==> config.mk <==
export PLATFORM = ihp-sg13g2
export DESIGN_NAME = unary_add_mod_n
export DESIGN_NICKNAME = d
export VERILOG_FILES = /design/src/rtl/unary_add_mod_n.sv
export SDC_FILE = /design/constraint.sdc
export NUM_CORES = 1
export LEC_CHECK = 0
export BUFFER_PORTS_ARGS = -buffer_cell sg13g2_buf_4
export CAP_MARGIN = 20
export CORE_MARGIN = 20
export CORE_UTILIZATION = 40
export CTS_CLUSTER_SIZE = 5
export DETAILED_ROUTE_END_ITERATION = 8
export PLACE_DENSITY = 0.6
export SLEW_MARGIN = 20
export SYNTH_ARGS = -nofsm -noshare
export SYNTH_HDL_FRONTEND = slang
export SYNTH_SLANG_ARGS = --single-unit
==> constraint.sdc <==
create_clock -name clk -period 1.3 [get_ports clk]
set_input_delay 0.26 -clock clk [delete_from_list [all_inputs] [get_ports clk]]
set_output_delay 0.26 -clock clk [all_outputs]
set_load 0.1 [all_outputs]
==> src/rtl/unary_add_mod_n.sv <==
// Unary accumulator modulo MOD over N_IN unary lanes, with add/subtract read phase,
// saturating wrap tally, and a write phase that drains the count as a unary pulse train.
module unary_add_mod_n #(
    parameter int unsigned N_IN    = 2,
    parameter int unsigned MOD     = 12,
    parameter int unsigned CARRY_W = 4
) (
    input  logic                     clk,
    input  logic                     rst_n,
    input  logic                     en,
    input  logic                     clr,
    input  logic                     read_or_write,
    input  logic                     sub,
    input  logic [N_IN-1:0]          din,
    output logic                     dout,
    output logic                     C,
    output logic [CARRY_W-1:0]       carry_cnt,
    output logic [$clog2(MOD)-1:0]   count,
    output logic                     done
);

    localparam int unsigned          CW       = $clog2(MOD);
    localparam logic [CW:0]          ModW     = (CW + 1)'(MOD);
    localparam logic [CARRY_W-1:0]   CarryMax = '1;

    // N_IN <= MOD guarantees at most one wrap per cycle.
    if (N_IN < 1 || N_IN > MOD || MOD < 2) begin : g_param_check
        $error("unary_add_mod_n: need MOD >= 2 and 1 <= N_IN <= MOD");
    end

    logic [CW-1:0]      count_q, count_d;
    logic [CARRY_W-1:0] carry_q, carry_d;
    logic               dout_q, dout_d;
    logic               c_q, c_d;
    logic               done_q, done_d;

    logic [CW:0]        s;
    logic [CW:0]        t_add;
    logic [CW:0]        t_borrow;
    logic               wrap;

    always_comb begin
        s = '0;
        for (int unsigned i = 0; i < N_IN; i++) begin
            s = s + {{CW{1'b0}}, din[i]};
        end
    end

    always_comb begin
        count_d  = count_q;
        carry_d  = carry_q;
        dout_d   = dout_q;
        c_d      = c_q;
        done_d   = done_q;
        wrap     = 1'b0;
        t_add    = {1'b0, count_q} + s;
        t_borrow = {1'b0, count_q} + ModW - s;

        if (!read_or_write) begin
            dout_d = 1'b0;
            done_d = 1'b0;
            if (!sub) begin
                if (t_add >= ModW) begin
                    count_d = CW'(t_add - ModW);
                    wrap    = 1'b1;
                end else begin
                    count_d = CW'(t_add);
                end
            end else begin
                if ({1'b0, count_q} >= s) begin
                    count_d = CW'({1'b0, count_q} - s);
                end else begin
                    count_d = CW'(t_borrow);
                    wrap    = 1'b1;
                end
            end
            c_d = wrap;
            if (wrap && (carry_q != CarryMax)) begin
                carry_d = carry_q + 1'b1;
            end
        end else begin
            c_d = 1'b0;
            if (count_q != '0) begin
                dout_d  = 1'b1;
                count_d = count_q - 1'b1;
                done_d  = 1'b0;
            end else begin
                dout_d  = 1'b0;
                done_d  = 1'b1;
            end
        end
    end

    always_ff @(posedge clk) begin
        if (!rst_n || clr) begin
            count_q <= '0;
            carry_q <= '0;
            dout_q  <= 1'b0;
            c_q     <= 1'b0;
            done_q  <= 1'b0;
        end else if (en) begin
            count_q <= count_d;
            carry_q <= carry_d;
            dout_q  <= dout_d;
            c_q     <= c_d;
            done_q  <= done_d;
        end
    end

    assign count     = count_q;
    assign carry_cnt = carry_q;
    assign dout      = dout_q;
    assign C         = c_q;
    assign done      = done_q;

endmodule

# == Word-level counts from Yosys, hierarchy flattened ==
# Cells that the tools add are included.
# totals
register_bits,11
in_bits,8
out_inout_bits,11
elab_cells,38
# classes
add_sub_neg,8
magnitude_cmp,2
n_eq_ne,2
n_mux,14
n_bitwise,1
reduce_logical,6
# ops
op,n
two-way mux 4 bit,5
two-way mux 1 bit,9
subtractor 4 x 2 -> 4 bit,2
adder 4 x 2 -> 5 bit,1
">= comparator 5 x 4 -> 1 bit, second input constant",1
"adder 4 x 1 -> 4 bit, second input constant",1
"adder 4 bit, second input constant",1
>= comparator 4 x 2 -> 1 bit,1
"!= test 4 bit, second input constant",1
nonzero test 4 bit,1
"subtractor 4 x 1 -> 4 bit, second input constant",1
"subtractor 4 bit, second input constant",1
AND reduction 3 bit,1
adder 1 x 1 -> 2 bit,1
"!= test 2 x 1 -> 1 bit, second input constant",1
AND reduction 2 bit,1
logical AND 1 bit,1
zero test 1 bit,1
logical OR 1 bit,1
inverter 1 bit,1

# == Logic depth before layout (Yosys ltp) ==
# Gate-level depths: netlist of run 1.
# logic_depth
word_depth,8
ltp_mapped,7
mapped_depth_nobuf,5

# == Worst setup path before layout of run 1 ==
# OpenSTA, ideal clock, no wires.
# synth_path
path_kind,register to register
from,reg count_q[0] (netlist: count[0])
to,reg carry_q[2] (netlist: carry_cnt[2])
setup_ps,138
arrival_time_ps,1209
t_required_ps,1162
setup_slack_ps,-47
path_stages_with_launch,8
path_buffers,2
synth_period_minus_slack_ps,1347
path_cell_list,dfrbpq_1 > buf_8 > a21oi_2 > nor4_2 > a221oi_1 > buf_2 > or2_1 > a221oi_1
# synth_via
elab_chain_cells,7
elab_cells_between_ends,9
cone_classes,add/sub (1); order compare (2); mux (4); reduce/logical (2)
# synth_lines
element,line,rtl
from (decl),31,"logic [CW-1:0] count_q, count_d;"
from (signal assigned),102,count_q <= count_d;
adder 4 x 2 -> 5 bit,56,"t_add = {1'b0, count_q} + s;"
>= comparator 5 x 4 -> 1 bit,63,if (t_add >= ModW) begin
two-way mux 1 bit,63,
two-way mux 1 bit *,62,if (!sub) begin
two-way mux 1 bit *,59,if (!read_or_write) begin
logical AND 1 bit *,78,if (wrap && (carry_q != CarryMax)) begin
AND reduction 3 bit (no line) *,-,
to (signal assigned),103,carry_q <= carry_d;
to (decl),32,"logic [CARRY_W-1:0] carry_q, carry_d;"
# Mark *: on every way between the ends. The rest lies on a longest branch, timed or not. The select of a mux whose other input is x is not followed.
# A chain may end at the register's enable or synchronous reset.

# == Final worst setup path of run 1 ==
# layout_path
from,reg count_q[1] (netlist: count[1])
to,reg carry_q[2] (netlist: carry_cnt[2])
# The elaborated chain is that of the path after synthesis.

==> results of run 1 <==
placed cells by master (no fill, tap or decap):
cell type and count:
a21o_1 2, a21oi_1 5, a21oi_2 1, a221oi_1 6, a22oi_1 2, and2_1 3, and3_1 1, buf_1 8
buf_2 4, buf_4 18, dfrbpq_1 8, dfrbpq_2 3, inv_1 11, nand2_1 11, nand2b_1 3, nand3_1 4
nand4_1 1, nor2_1 11, nor2b_1 3, nor2b_2 3, nor3_1 4, nor4_1 1, nor4_2 2, o21ai_1 12
or2_1 3, or2_2 1, or4_1 1, tiehi 11, xnor2_1 2, xor2_1 1
through the flow:
step	cells	hold WS (ns)	worst slack, ns
after floorplan	121	0.372	0.0292
after global placement	142	0.299	0.0641
after detailed placement	142	0.301	0.0287
after CTS	146	0.288	0.123
after global routing	146	0.285	0.0442
final	146	0.289	0.155
state kept, by name, summed over array words and instances, names as in the netlist:
register,count
done,1
dout,1
carry_cnt,4
count,4
C,1
metal layers:
layer	vias up	global-route usage, %	part of all wire (%)
Metal1	446	-	-
Metal2	360	8.78	49
Metal3	12	7.11	49
Metal4	0	0	1.5
Metal5	-	0	0
where the power goes:
| part | internal, mW | switching (mW) | total [mW] |
|---|---|---|---|
| Combinational | 0.0473 | 0.0761 | 0.123 |
| Sequential | 0.463 | 0.00634 | 0.470 |
| Clock | 0.0486 | 0.0750 | 0.124 |
| Total | 0.559 | 0.157 | 0.717 |
logic make-up (layout without fill, tap and decap cells):
logic type / count (synthesis) / after routing / share of synthesized area, %
other cells: 1 / 11 / 0.466
xor+xnor: 3 / 3 / 2.80
compound gates: 28 / 28 / 19.5
flops: 11 / 11 / 34.6
buf+inv: 16 / 41 / 11.7
simple gates: 52 / 52 / 31.0
critical path, cell delays in order (launching register included):
cell and delay (ns):
dfrbpq_1 0.28, nand2_1 0.10, nor4_2 0.10, a221oi_1 0.07, buf_1 0.15, or2_1 0.13
a221oi_1 0.17
cell type report:
class                      instances  area [sq um]
fill                             232          1640
multi-input combinational         83           829
sequential                        11           544
timing repair buffer              27           328
tie                               11          79.8
inverter                          10          54.4
clock buffer                       3          27.2
clock inverter                     1          5.44
path summary, 6_finish.rpt:
path | end | slack, ns | cells after the start
hold / removal | dout | 0.29 | 3
setup / recovery | carry_cnt[2] | 0.15 | 6
setup reg to reg | carry_cnt[2] | 0.15 | 6
hold reg to reg | dout | 0.32 | 2
==> out/qor.json, run 1 <==
{
  "grt": {
    "antenna_found_initial": 0,
    "grt_pass1_wl_microns": 4570,
    "grt_overflow_total": 0,
    "maximum_number_of_pins_on_one_net_before_global_route_repair": 9,
    "grt_usage_pct": 3.93,
    "first_global_vias": 781
  },
  "clock_tree": {
    "cts-resized-gates": 0,
    "postCtsSetupRepairBufs": 0,
    "cts-hold-fix-buffers": 0,
    "clockRootBuffer": "buf_2",
    "cts.clk_slew.worst_paths_ns": 0.07,
    "tritoncts_buffers": 3,
    "tritoncts": "built",
    "cts_htree_levels": 1,
    "numClockSinks": 11,
    "cts.path.max_buffers": 2,
    "clk-insertion-delay-late_ns": 0.17
  },
  "timing": {
    "report.final.setup_viol": 0,
    "worstMarginPinSlew_ns": 0.203,
    "slew_viols_final": 0,
    "period_needed_ns": 1.15,
    "totalNegativeSetupSlack_ns": 0,
    "final-hold-violation-count": 0,
    "timing.clock.skew_ns": 0.00297,
    "max_clock_freq_mhz": 873,
    "grt_setup_unrepaired": "false",
    "relSlewSlack_pct": 91.9,
    "number_of_max_fanout_violations_in_the_final_report": 0,
    "fin_crit_sh_pct": 88.1
  },
  "hold_path": {
    "hold_path.class": "input port to flop",
    "min-delay-start": "en"
  },
  "synth": {
    "synth_flop_cell": "dfrbpq_1",
    "mappedNetlistArea_sq_mm": 0.00156,
    "synth.distinct_cells": 28,
    "synth_commonest_cells": "o21ai_1 (12), dfrbpq_1 (11), nand2_1 (11), nor2_1 (11), inv_1 (10)",
    "synth-seq-cells": 11,
    "postSynthAreaPerCell_sq_um": 14.0,
    "synthTopCellsByArea": "dfrbpq_1 (35%), buf_8 (7.6%), o21ai_1 (7.0%), a221oi_1 (5.6%), nand2_1 (5.1%)",
    "synthDominantCellAreaShare_pct": 34.6,
    "syn_inst": 111,
    "synth.most_common_cell": "o21ai_1",
    "yosys.area.top_type": "dfrbpq_1",
    "synth_sequential_area_ratio_pct": 34.6,
    "ys_warn_count": 1
  },
  "place": {
    "dpl-instance-area_sq_mm": 0.00184,
    "io_buffers": 18,
    "gp_routability_congestion": 0.516,
    "place.detailed.hpwl_microns": 2400
  },
  "route": {
    "routedLengthmetal2_microns": 1440,
    "drc": 0,
    "first_iter_violations": 38,
    "dr_total_vias": 818,
    "drt-vias-per-instance": 5.60,
    "route.final.wire_length_microns": 2910,
    "metal3WireLength_microns": 1430,
    "metal4WireLength_microns": 44,
    "routed_wire_length_per_instance_microns": 19.9,
    "drt_pre_antenna_iters": 4,
    "antenna_violating_nets_post_route": 0
  },
  "power_and_ir_drop": {
    "power_per_cell_area_mw_per_mm2": 383,
    "totalPowerFinal_mw": 0.717,
    "cellLeakagePower_nw": 107,
    "vdd_ir_drop_max_mv": 3.24
  },
  "floorplan": {
    "pin_count": 19,
    "coreArea_sq_mm": 0.00351,
    "die_w_microns": 102,
    "fp.dieH_microns": 102,
    "die-area_sq_mm": 0.0105,
    "taps": 0,
    "initial_utilization_pct": 44.3,
    "placement_rows": 15
  },
  "critical_path": {
    "timing.critical_path.required_ns": 1.32,
    "timing.rr.start": "count[1]",
    "critical_path.max_fanout": 8,
    "cp_data_arrival_time_ns": 1.17,
    "worstSetupEndpointType": "flop",
    "setup.worst_path.start_class": "flop",
    "critPathKind": "flop to flop",
    "worstSetupStartpoint": "count[1]"
  },
  "final_layout": {
    "fin_util_pct": 53.2,
    "finish.net_count": 155,
    "synthToLayoutAreaGrowth_pct": 20.0,
    "antenna_cells_inserted": 0,
    "final_layout_size_suffix_gt1_share_pct": 21.9,
    "final_area_sq_mm": 0.00187
  },
  "run": {
    "cap_viol_max_count": 0
  },
  "outcome": {
    "outcome": "finished, final reports clean"
  }
}
No activity file was read; power rests on OpenSTA's default activity.
==> inputs of run 2 (changes only) <==
--- a/config.mk
+++ b/config.mk
@@ -7,10 +7,10 @@
 export LEC_CHECK = 0
 export BUFFER_PORTS_ARGS = -buffer_cell sg13g2_buf_4
 export CAP_MARGIN = 20
-export CORE_MARGIN = 20
-export CORE_UTILIZATION = 40
+export CORE_AREA = 20 20 83 86
 export CTS_CLUSTER_SIZE = 5
 export DETAILED_ROUTE_END_ITERATION = 8
+export DIE_AREA = 0 0 103 106
 export PLACE_DENSITY = 0.6
 export SLEW_MARGIN = 20
 export SYNTH_ARGS = -nofsm -noshare
==> constraint.sdc (replaced) <==
create_clock -name clk -period 1.15 [get_ports clk]
set_input_delay 0.23 -clock clk [delete_from_list [all_inputs] [get_ports clk]]
set_output_delay 0.23 -clock clk [all_outputs]
set_load 0.1 [all_outputs]
==> run 2 against run 1 <==
Effect of this change:
- via count grew 9.5%
- critical endpoint is now carry_cnt[1]
- worst setup slack lost 0.080 ns
- critical path type unchanged
- sequential share of layout area shrank 1.5 points
- die area grew 4.2%
- final area grew 5.9%
- non-clock buffer count grew 11
- clock skew grew 0.0056 ns
- global-route usage grew 0.21 points
- clock power grew 9%
- core utilization shrank 0.78 points
- sequential power grew 13%
- register-to-register slack lost 0.08 ns
==> out/qor.json, run 2 (synthesis results as in run 1) <==
{
  "route": {
    "routed_wire_length_per_instance_microns": 19.8,
    "routedLengthmetal2_microns": 1630,
    "dr_total_vias": 896,
    "drt-vias-per-instance": 5.71,
    "drt_pre_antenna_iters": 4,
    "drc": 0,
    "metal4WireLength_microns": 146,
    "first_iter_violations": 117,
    "route.final.wire_length_microns": 3110,
    "antenna_violating_nets_post_route": 0,
    "metal3WireLength_microns": 1330
  },
  "grt": {
    "antenna_found_initial": 0,
    "maximum_number_of_pins_on_one_net_before_global_route_repair": 9,
    "grt_pass1_wl_microns": 5100,
    "grt_usage_pct": 4.14,
    "first_global_vias": 895,
    "grt_overflow_total": 0
  },
  "floorplan": {
    "pin_count": 19,
    "taps": 0,
    "coreArea_sq_mm": 0.00377,
    "placement_rows": 16,
    "die_w_microns": 103,
    "fp.dieH_microns": 106,
    "die-area_sq_mm": 0.0109,
    "initial_utilization_pct": 41.2
  },
  "final_layout": {
    "finish.net_count": 166,
    "layout_commonest_cell": "buf_4",
    "fin_util_pct": 52.5,
    "final_layout_size_suffix_gt1_share_pct": 23.6,
    "synthToLayoutAreaGrowth_pct": 27.2,
    "antenna_cells_inserted": 0,
    "layout_common_cells": "buf_4 (18), buf_1 (17), o21ai_1 (12)"
  },
  "timing": {
    "relSlewSlack_pct": 93.2,
    "grt_setup_unrepaired": "true",
    "fin_crit_sh_pct": 93.5,
    "final-hold-violation-count": 0,
    "slew_viols_final": 0,
    "max_clock_freq_mhz": 930,
    "number_of_max_fanout_violations_in_the_final_report": 0,
    "report.final.setup_viol": 0,
    "timing.clock.skew_ns": 0.00857,
    "worstMarginPinSlew_ns": 0.170,
    "fin_hold_ws_ns": 0.257,
    "period_needed_ns": 1.08
  },
  "critical_path": {
    "critical_path.max_fanout": 7,
    "cpLargestDelayFamily": "compound AO/OA/AOI/OAI gates",
    "timing.critical_path.required_ns": 1.17,
    "critPathKind": "flop to flop",
    "cp_data_arrival_time_ns": 1.10,
    "cp_cell_sequence": "nand2b_1 -> a21o_1 -> a221oi_1 -> buf_2 -> nor2_2 -> a221oi_1",
    "critical_path.max_stage_delay_ns": 0.24,
    "setup.worst_path.start_class": "flop",
    "critPathBufInv": 1,
    "worstSetupEndpointType": "flop",
    "worst_path_most_repeated_cell": "a221oi_1",
    "critical_path.slowest_cell": "dfrbpq_2"
  },
  "power_and_ir_drop": {
    "cell_internal_pwr_mw": 0.643,
    "power_per_cell_area_mw_per_mm2": 415,
    "totalPowerFinal_mw": 0.821,
    "vdd_ir_drop_max_mv": 1.89,
    "power.share.sequential_pct": 64.7,
    "power_frac_comb_pct": 18.9,
    "net_switching_power_mw": 0.178,
    "net_sw_share_pct": 21.7,
    "cellLeakagePower_nw": 119,
    "clock_group_share_of_total_power_pct": 16.4
  },
  "outcome": {
    "outcome": "finished, final reports clean"
  },
  "clock_tree": {
    "clk-insertion-delay-late_ns": 0.17,
    "clockRootBuffer": "buf_2",
    "tritoncts_buffers": 3,
    "tritoncts": "built",
    "numClockSinks": 11,
    "cts.path.max_buffers": 2,
    "cts.clk_slew.worst_paths_ns": 0.07,
    "cts-hold-fix-buffers": 0,
    "cts_htree_levels": 1
  },
  "hold_path": {
    "hold_path.class": "input port to flop"
  },
  "place": {
    "gp_routability_congestion": 0.510,
    "io_buffers": 18,
    "place.detailed.hpwl_microns": 2450
  },
  "run": {
    "cap_viol_max_count": 0
  }
}
## run 2: per-layer routing
layer   GRT usage (%)  part of all wire [%]  up-vias
Metal5              0                     0        -
Metal4              0                   4.7        0
Metal3           6.95                    43       29
Metal2           10.1                    52      397
Metal1              -                     -      470
## run 2: final cells by class
cell class              count  area (sq um)
clock inverters             1          5.44
clock buffers               3          27.2
flip-flops and latches     11           546
fillers                   241          1790
repair buffers             38           426
tie cells                  11          79.8
multi-input cells          83           840
inverters                  10          54.4
## run 2: path summary, 6_finish.rpt
kind | to | cells past startpoint | slack (ns) | from
min | dout | 3 | 0.26 | en
max | carry_cnt[1] | 6 | 0.07 | count[0]
min reg2reg | C | 2 | 0.31 | C
max reg2reg | carry_cnt[1] | 6 | 0.07 | count[0]
## run 2: power by group through the flow
stage | Combinational (mW) | Sequential, mW | Clock (mW)
2_1_floorplan | 0.0828 | 0.565 | 0
3_3_place_gp | 0.145 | 0.541 | 0
3_5_place_dp | 0.146 | 0.542 | 0
4_1_cts | 0.147 | 0.531 | 0.143
5_1_grt | 0.171 | 0.530 | 0.159
6_report | 0.155 | 0.531 | 0.135
## run 2: worst min-delay path, stage by stage
cell     delay [ns]
buf_4          0.07
nand3_1        0.04
a21oi_1        0.06
## run 2: what timing repair did
action                     4_1_cts  5_1_grt
setup buffers                    0        6
gates resized for setup          0        3
hold endpoints to repair         0        0
setup endpoints to repair        0        4
## run 2: metrics by stage
stage	cells	instance area, sq um	setup WS [ns]	setup TNS (ns)
floorplan	121	1640	-0.0130	-0.0231
global placement	147	1890	0.0185	0
detailed placement	147	1890	-0.0236	-0.0236
CTS	151	1920	0.00726	0
global route	157	1980	-0.00706	-0.0121
finish	157	1980	0.0748	0
==> inputs of run 3 (changes only) <==
--- a/config.mk
+++ b/config.mk
@@ -11,7 +11,8 @@
 export CTS_CLUSTER_SIZE = 5
 export DETAILED_ROUTE_END_ITERATION = 8
 export DIE_AREA = 0 0 103 106
-export PLACE_DENSITY = 0.6
+export GPL_ROUTABILITY_DRIVEN = 0
+export PLACE_DENSITY = 0.71
 export SLEW_MARGIN = 20
 export SYNTH_ARGS = -nofsm -noshare
 export SYNTH_HDL_FRONTEND = slang
==> run 3 against run 2 <==
Effect of this change:
- power increased by 1.5%
- clock power increased by 10%
- non-clock buffer count increased by 1
- first-iteration DRC count increased by 13%
- core utilization decreased by 0.53 points
- global-route usage increased by 0.38 points
- count of clock-buffer cells in the layout unchanged
- worst setup slack improved by 0.0061 ns
- critical path depth increased by 1
- flip-flop and latch count unchanged
- wire length increased by 9.4%
- die area unchanged
- critical path type unchanged
- critical endpoint unchanged
==> out/qor.json, run 3 (synthesis results as in run 1) <==
{
  "clock_tree": {
    "cts.path.max_buffers": 2,
    "clk-insertion-delay-late_ns": 0.18,
    "cts.clk_slew.worst_paths_ns": 0.08,
    "numClockSinks": 11,
    "tritoncts": "built",
    "cts_htree_levels": 1,
    "clockRootBuffer": "buf_2",
    "tritoncts_buffers": 3,
    "cts-hold-fix-buffers": 0
  },
  "route": {
    "route.final.wire_length_microns": 3400,
    "metal4WireLength_microns": 222,
    "routed_wire_length_per_instance_microns": 21.5,
    "first_iter_violations": 132,
    "metal3WireLength_microns": 1340,
    "dr_total_vias": 922,
    "drt_pre_antenna_iters": 4,
    "antenna_violating_nets_post_route": 0,
    "routedLengthmetal2_microns": 1840,
    "drt-vias-per-instance": 5.84,
    "drc": 0
  },
  "critical_path": {
    "critPathKind": "flop to flop",
    "worst_r2r_endpoint": "carry_cnt[1]",
    "timing.critical_path.required_ns": 1.20,
    "timing.rr.start": "count[0]",
    "setup.worst_path.start_class": "flop",
    "critical_path.max_fanout": 7,
    "worstRegToRegCells": 7,
    "r2r_setup_slack_ns": 0.08,
    "worstSetupEndpointType": "flop",
    "cp_data_arrival_time_ns": 1.12
  },
  "hold_path": {
    "min-delay-start": "en",
    "hold_path_end": "dout",
    "min_delay_path_depth": 3,
    "hold_path.class": "input port to flop"
  },
  "final_layout": {
    "layout_commonest_cell": "buf_1",
    "synthToLayoutAreaGrowth_pct": 25.9,
    "layout_common_cells": "buf_1 (19), buf_4 (18), o21ai_1 (12)",
    "final_layout_size_suffix_gt1_share_pct": 21.5,
    "final_area_sq_mm": 0.00196,
    "multi_input_comb_area_sq_um": 829,
    "antenna_cells_inserted": 0,
    "fill_cells": 240,
    "reg_area_sq_um": 546,
    "finish.net_count": 167
  },
  "timing": {
    "final-hold-violation-count": 0,
    "grt_setup_unrepaired": "true",
    "slew_viols_final": 0,
    "period_needed_ns": 1.07,
    "worstMarginPinSlew_ns": 0.235,
    "report.final.setup_viol": 0,
    "max_clock_freq_mhz": 935,
    "timing.clock.skew_ns": 0.00777,
    "relSlewSlack_pct": 90.6,
    "number_of_max_fanout_violations_in_the_final_report": 0,
    "totalNegativeSetupSlack_ns": 0,
    "fin_crit_sh_pct": 93.0
  },
  "power_and_ir_drop": {
    "power_per_cell_area_mw_per_mm2": 425,
    "cellLeakagePower_nw": 119,
    "vdd_ir_drop_max_mv": 2.41
  },
  "floorplan": {
    "taps": 0,
    "die_w_microns": 103,
    "placement_rows": 16,
    "initial_utilization_pct": 41.2,
    "die-area_sq_mm": 0.0109,
    "fp.dieH_microns": 106,
    "coreArea_sq_mm": 0.00377,
    "pin_count": 19
  },
  "grt": {
    "first_global_vias": 886,
    "antenna_found_initial": 0,
    "grt.metal4_usage_pct": 0.184,
    "metal2_usage_pct": 12.7,
    "grt_usage_pct": 4.52,
    "grt_pass1_wl_microns": 5290,
    "grt_overflow_total": 0,
    "grt-busiest-layer": "Metal2",
    "maximum_number_of_pins_on_one_net_before_global_route_repair": 9,
    "groute.layer.metal3.usage_pct": 6.22
  },
  "place": {
    "io_buffers": 18,
    "place.detailed.hpwl_microns": 2640,
    "dpl-instance-area_sq_mm": 0.00185
  },
  "outcome": {
    "outcome": "finished, final reports clean"
  },
  "run": {
    "cap_viol_max_count": 0
  }
}
==> run 3: routing by layer <==
layer | vias up | share of wire [%]
Metal5 | - | 0
Metal1 | 474 | -
Metal2 | 412 | 54
Metal4 | 0 | 6.5
Metal3 | 36 | 39
==> run 3: what timing repair did <==
| action | CTS | global route |
|---|---|---|
| setup buffers | 0 | 10 |
| gates resized for setup | 0 | 1 |
| setup endpoints to repair | 0 | 4 |
==> run 3: metrics by stage <==
stage                     power (mW)  hold WS [ns]  std cells  setup slack (ns)  utilization [%]
after floorplan                0.648         0.342        121           -0.0130                -
after global placement         0.681         0.299        144            0.0382             49.1
after detailed placement       0.684         0.304        144          -0.00111             49.1
after CTS                      0.828         0.246        148            0.0460             50.0
after global routing           0.865         0.247        158           -0.0211             51.9
final                          0.833         0.252        158            0.0808             51.9
==> run 3: how the worst max path moves through the flow <==
stage | to | start | cells after the start
2_1_floorplan | carry_cnt[2] | count[0] | 7
3_3_place_gp | carry_cnt[1] | din[1] | 7
3_5_place_dp | carry_cnt[2] | din[1] | 7
4_1_cts | carry_cnt[2] | count[0] | 6
5_1_grt | carry_cnt[0] | count[0] | 7
6_report | carry_cnt[1] | count[0] | 7
==> run 3: final cells by class <==
type,count,area share [%]
clock inverter,1,0.278
tie,11,4.07
timing repair buffer,39,21.3
multi-input combinational,83,42.3
inverter,10,2.78
clock buffer,3,1.39
sequential,11,27.9
==> run 3: worst max-delay path, cell delays in order, from the launching register on <==
cell and delay [ns]:
dfrbpq_2 0.24, nand2b_1 0.08, a21o_1 0.13, a221oi_1 0.14, buf_2 0.14, buf_1 0.08, or2_1 0.07, a221oi_1 0.05
==> run 3: power breakdown <==
| group | switching, mW | total, mW | internal, mW |
|---|---|---|---|
| clock | 0.0937 | 0.149 | 0.0551 |
| combinational | 0.0929 | 0.153 | 0.0605 |
| sequential | 0.00721 | 0.530 | 0.523 |
